### src/rtl/booth2_final_adder.sv
// booth2_final_adder
// Final carry-propagate adder behind the Booth-2 / 4:2 compressor tree of the
// 16x16 signed multiplier. It adds the redundant sum row and the carry row
// (the carry row is shifted left by 2) into the 32-bit product. The add is
// split into two registered 16-bit halves so no cycle carries a 32-bit ripple.
// Both sides use valid/ready. Stages collapse bubbles and hold one beat each.
module booth2_final_adder #(
  parameter int CNT_W = 16
) (
  input  logic             sys_clk,
  input  logic             sys_rst,
  input  logic [31:0]      pp_sum,
  input  logic [29:0]      pp_carry,
  input  logic             in_valid,
  output logic             in_ready,
  output logic [31:0]      product,
  output logic             out_valid,
  input  logic             out_ready,
  output logic [CNT_W-1:0] prod_cnt
);

  // Stage 1: low half already summed, upper operands kept for stage 2
  logic             s1_valid_q,    s1_valid_d;
  logic [15:0]      s1_lo_q,       s1_lo_d;
  logic             s1_c16_q,      s1_c16_d;
  logic [15:0]      s1_sum_hi_q,   s1_sum_hi_d;
  logic [15:0]      s1_carry_hi_q, s1_carry_hi_d;

  // Stage 2: the output register
  logic             out_valid_q,   out_valid_d;
  logic [31:0]      product_q,     product_d;
  logic [CNT_W-1:0] prod_cnt_q,    prod_cnt_d;

  // Handshake and datapath intermediates
  logic        s2_ready;
  logic        accept;
  logic        advance;
  logic        drain;
  logic [16:0] lo_sum;
  logic [15:0] hi_sum;

  // Handshake decode. in_ready depends combinationally on out_ready, so a
  // full pipeline that drains this cycle can still take a new beat.
  always_comb begin
    s2_ready = ~out_valid_q | out_ready;
    in_ready = sys_rst | ~s1_valid_q | s2_ready;
    accept   = in_valid & in_ready & ~sys_rst;
    advance  = s1_valid_q & s2_ready;
    drain    = out_valid_q & out_ready;
  end

  // The two 17-bit half adders. The carry row's two low bits are zero, so
  // only pp_carry[13:0] falls into the low half.
  always_comb begin
    lo_sum = {1'b0, pp_sum[15:0]} + {1'b0, pp_carry[13:0], 2'b00};
    hi_sum = s1_sum_hi_q + s1_carry_hi_q + {15'd0, s1_c16_q};
  end

  // Next state for both stages and the delivery counter. Every register holds
  // by default.
  always_comb begin
    s1_valid_d    = s1_valid_q;
    s1_lo_d       = s1_lo_q;
    s1_c16_d      = s1_c16_q;
    s1_sum_hi_d   = s1_sum_hi_q;
    s1_carry_hi_d = s1_carry_hi_q;
    out_valid_d   = out_valid_q;
    product_d     = product_q;
    prod_cnt_d    = prod_cnt_q;

    s1_valid_d = accept | (s1_valid_q & ~s2_ready);
    if (accept) begin
      s1_lo_d       = lo_sum[15:0];
      s1_c16_d      = lo_sum[16];
      s1_sum_hi_d   = pp_sum[31:16];
      s1_carry_hi_d = pp_carry[29:14];
    end

    if (s2_ready) begin
      out_valid_d = s1_valid_q;
    end
    if (advance) begin
      product_d = {hi_sum, s1_lo_q};
    end

    if (drain) begin
      prod_cnt_d = prod_cnt_q + CNT_W'(1);
    end
  end

  // State registers. Reset drops every in-flight beat and clears the data.
  always_ff @(posedge sys_clk) begin
    if (sys_rst) begin
      s1_valid_q    <= 1'b0;
      s1_lo_q       <= '0;
      s1_c16_q      <= 1'b0;
      s1_sum_hi_q   <= '0;
      s1_carry_hi_q <= '0;
      out_valid_q   <= 1'b0;
      product_q     <= '0;
      prod_cnt_q    <= '0;
    end else begin
      s1_valid_q    <= s1_valid_d;
      s1_lo_q       <= s1_lo_d;
      s1_c16_q      <= s1_c16_d;
      s1_sum_hi_q   <= s1_sum_hi_d;
      s1_carry_hi_q <= s1_carry_hi_d;
      out_valid_q   <= out_valid_d;
      product_q     <= product_d;
      prod_cnt_q    <= prod_cnt_d;
    end
  end

  assign product   = product_q;
  assign out_valid = out_valid_q;
  assign prod_cnt  = prod_cnt_q;

endmodule

### config.mk
export PLATFORM = ihp-sg13g2
export DESIGN_NAME = booth2_final_adder
export DESIGN_NICKNAME = d
export VERILOG_FILES = /design/src/rtl/booth2_final_adder.sv
export SDC_FILE = /design/constraint.sdc
export NUM_CORES = 1
export LEC_CHECK = 0
export BUFFER_PORTS_ARGS = -buffer_cell sg13g2_buf_2
export CORE_UTILIZATION = 50
export CTS_BUF_LIST = sg13g2_buf_8
export CTS_CLUSTER_SIZE = 8
export DETAILED_ROUTE_END_ITERATION = 8
export GPL_TIMING_DRIVEN = 0
export MAX_ROUTING_LAYER = Metal4
export PLACE_DENSITY_LB_ADDON = 0.2
export SLEW_MARGIN = 5
export SYNTH_ARGS = -nofsm -noshare
export SYNTH_HDL_FRONTEND = slang
export SYNTH_SLANG_ARGS = --single-unit
### constraint.sdc
create_clock -name sys_clk -period 5.05 [get_ports sys_clk]
set_clock_uncertainty 0.1 [all_clocks]
set_input_delay 1.01 -clock sys_clk [delete_from_list [all_inputs] [get_ports sys_clk]]
set_output_delay 1.01 -clock sys_clk [all_outputs]
set_load 0.1 [all_outputs]
# ---- After elaboration in Yosys (flattened, before gate mapping)
# Index checks and enable logic that the tools add are counted.
dict set report op_classes {
  addsub 4
  mul 0
  n_div 0
  n_lt_le_gt_ge 0
  n_eq_ne 0
  shift 0
  n_mux 0
  n_bitwise 13
  n_reduce_logical 0
}
# op count
set ops {}
lappend ops {{$add 16x16->17} 1}
lappend ops {{$add 16x1->16} 1}
lappend ops {{$add 16x1->16 const B} 1}
lappend ops {{$add 16x16->16} 1}
lappend ops {{$and 1x1->1} 5}
lappend ops {{$not 1->1} 4}
lappend ops {{$or 1x1->1} 4}
dict set report totals {
  regBits 99
  latchBits 0
  ramBits 0
  rom_bits 0
  inputBits 66
  output_inout_bits 50
  word_cells 25
  memories 0
}

# ---- Logic depth before layout (Yosys ltp)
dict set report depth {
  word_depth 6
  mapped_depth 12
  depth_no_buf 11
}

# ---- Worst setup path before layout
# No wires, ideal clock.
dict set report synth_path {
  kind {input to output}
  start {in out_ready}
  end {out in_ready}
  arrival_ps 1592
  required_ps 3940
  slack_ps 2348
  path_stages 3
  path_buffers 0
  path_cell_list {nand2b_1 or2_1 or2_1}
}
dict set report synth_between {
  elab_chain_cells 2
}
# element line
set synth_rtl {}
lappend synth_rtl {{from (decl)} 18} ;# input logic out_ready,
lappend synth_rtl {{$or 1x1->1} 45} ;# s2_ready = ~out_valid_q | out_ready;
lappend synth_rtl {{$or 1x1->1} 46} ;# in_ready = sys_rst | ~s1_valid_q | s2_ready;
lappend synth_rtl {{to (decl)} 15} ;# output logic in_ready,
# No other way between the ends.

# ---- Final worst setup path
# Same ends and word-level chain as after synthesis.

==> impl_metrics.py <==
metrics = {
    "hold_path": {
        "hold_end": "product[18]",
        "min_from": "product[18]",
        "holdPathStages": 2,
        "min_path_type": "reg -> reg",
    },
    "placed_design": {
        "placed_cells_incl_taps": 885,
        "place_ws_ns": 2.18,
        "place.gp.congestion": 0.662,
        "dpl_cell_area_mm2": 0.0119,
        "dp_hpwl_um": 17100,
        "numPortBuffers": 113,
    },
    "die": {
        "die_w_um": 176,
        "core-area_mm2": 0.0191,
        "initial_utilization_pct": 52.0,
        "taps": 0,
        "dieArea_mm2": 0.0310,
        "fp-row-count": 36,
        "chipHeight_um": 176,
        "io_pins": 116,
    },
    "yosys": {
        "ys_seq_elements": 99,
        "yosys_warnings": 1,
        "synth_top_area_share_pct": 48.7,
        "ys_seq_area_share_pct": 48.7,
        "synthTopCellsByArea": "dfrbpq_1, nand2_1, xnor2_1",
        "syn-cell-area_mm2": 0.00996,
        "synth_cells": 646,
        "synth_cell_types": 30,
        "avgSynthCellArea_um2": 15.4,
        "synth_top_area_cell": "dfrbpq_1",
    },
    "grt": {
        "first_global_vias": 5093,
        "grt_overflow": 0,
        "grt_pass1_wl_um": 32400,
        "antenna_found_initial": 0,
        "grt_max_degree": 17,
        "grt_use_total_pct": 12.7,
    },
    "final_layout": {
        "syn2layout_area_growth_pct": 24.2,
        "multi_input_area_mm2": 0.00472,
        "layout.nets": 970,
        "drive_gt1_share_pct": 14.6,
        "seqCellArea_mm2": 0.00485,
        "final_area_mm2": 0.0124,
        "fin_cells": 915,
        "antenna_cells": 0,
        "n_fill_cell": 1035,
    },
    "clock_network": {
        "cts.sinks": 99,
        "cts_inserted_buffers": 17,
        "cts_root_buf": "buf_8",
        "clk_latency_ns": 0.23,
        "postCtsSetupRepairBufs": 0,
        "hold_buffers": 0,
        "cts_max_level": 4,
        "cts_buffer_depth": 2,
        "clk_pin_slew_ns": 0.03,
        "cts.repair.resized": 0,
        "cts_tree": "done",
    },
    "timing": {
        "hold_violations": 0,
        "tightest_slew_ns": 0.339,
        "worst_slack_ns": 2.21,
        "finalSetupViolCount": 0,
        "timing.setup.tns_ns": 0,
        "drv_fanout": 1,
        "hold_ws_ns": 0.193,
        "fin_crit_ns": 2.84,
        "slew_violations": 0,
        "rsz0062_at_grt": "false",
        "finalCritPeriodShare_pct": 56.2,
        "relSlewSlack_pct": 86.5,
        "max_clock_freq_ghz": 0.352,
    },
    "setup_path": {
        "timing.rr.start": "s1_carry_hi_q[0]",
        "path_cells": "buf_2 > nand2b_1 > or2_1 > or2_1 > buf_2",
        "max_stage_delay_ns": 0.21,
        "cp.required_ns": 3.94,
        "setup.worst_path.class": "in -> out",
        "crit_start": "out_ready",
        "start_kind": "primary input",
        "end_kind": "output pin",
        "r2r-end": "product[31]",
        "cp_num_buf_inv": 2,
        "reg2reg_depth": 11,
        "worst_ep_arrival_time_ns": 1.73,
        "reg2reg_slack_ns": 3.00,
        "critPathTopFamily": "simple AND/OR/NAND/NOR gates",
        "critPathSlowestCell": "buf_2",
        "cp_max_fo": 4,
    },
    "detailed_routing": {
        "vias": 4822,
        "first_iter_violations": 214,
        "wirelength_um": 20600,
        "wl_per_cell_um": 22.6,
        "via_per_inst": 5.27,
        "first_pass_iters": 4,
        "drc": 0,
        "ant_nets": 0,
    },
    "run": {
        "maxCapViolCount": 0,
    },
    "power_and_ir_drop": {
        "powerDensity_mw_per_mm2": 148,
        "peakVddDrop_uv": 3160,
        "leakagePower_nw": 475,
    },
    "outcome": {
        "status": "finished with violations",
        "violations": "fanout limit",
    },
}
[layout make-up]
type	count	share of cell area [%]
inverter	18	0.792
tie	99	5.81
timing repair buffer	141	9.93
sequential	99	39.2
clock buffer	17	3.24
multi-input combinational	489	38.1
clock inverter	13	0.572
buffer	39	2.30
[per-stage QoR]
stage | power [mW] | util [%]
after floorplan | 1.31 | -
after global placement | 1.37 | 61.1
after detailed placement | 1.38 | 62.2
after CTS | 1.84 | 64.6
after global routing | 1.89 | 64.6
final | 1.83 | 64.6
[worst min-delay path, cell delays in order (launching register included)]
cell and delay, ns:
dfrbpq_1 0.18, nand2_1 0.03, a21oi_1 0.05
[cell usage in the layout (no fill, tap or decap), types with 2 or more instances in the layout]
master and n:
a21o_1 7, a21oi_1 41, a221oi_1 8, and2_1 13, and3_1 5, buf_1 66, buf_2 114, buf_8 17
dfrbpq_1 99, inv_1 31, nand2_1 123, nand2b_1 40, nand3_1 11, nand3b_1 15, nor2_1 46, nor2b_1 2
nor3_1 7, nor4_1 2, o21ai_1 75, or2_1 12, or3_1 2, tiehi 99, xnor2_1 54, xor2_1 19
[worst max-delay path by stage]
stage,cells after the start,end
6_report,5,in_ready
5_1_grt,5,in_ready
4_1_cts,5,in_ready
2_1_floorplan,3,in_ready
3_3_place_gp,5,in_ready
3_5_place_dp,12,s1_c16_q
[synth_stat cells]
cell type	number
nand3_1	11
nor4_1	2
or4_2	1
buf_1	38
or2_1	12
a21o_1	7
nand2_1	123
nor4_2	1
xnor2_1	54
a22oi_1	1
or3_1	2
xor2_1	19
tiehi	1
or4_1	1
o21ai_1	75
nor2b_1	2
a221oi_1	8
nor3_1	7
a21oi_1	41
inv_1	18
dfrbpq_1	99
and4_1	1
nor2_1	46
nand4_1	1
nand3b_1	15
and2_1	13
and3_1	5
buf_2	1
nand2b_1	40
nor2_2	1
[where the power goes]
group / internal [mW] / total (mW) / switching [mW]
Sequential: 1.12 / 1.14 / 0.0208
Combinational: 0.0858 / 0.234 / 0.148
Clock: 0.253 / 0.455 / 0.201
Total: 1.46 / 1.83 / 0.370
[routing by layer]
layer	wire (um)	up-vias	GRT usage (%)
Metal5	0	-	-
Metal4	679	0	0.102
Metal1	-	2634	-
Metal2	10400	2095	22.2
Metal3	9560	93	15.0
[flip-flops by register name, summed over array words and instances (netlist names)]
signal	cells
s1_c16_q	1
out_valid	1
s1_sum_hi_q	16
s1_valid_q	1
s1_carry_hi_q	16
product	32
s1_lo_q	16
prod_cnt	16
[cell families after synthesis]
group / Yosys count / share of synthesized area (%)
AO/OA/AOI/OAI: 132 / 12.7
XOR/XNOR: 73 / 10.6
buffers and inverters: 57 / 3.85
flip-flops: 99 / 48.7
other: 1 / 0.0729
AND/OR/NAND/NOR: 284 / 24.0
Note: power is estimated with default switching activity, not from simulation.
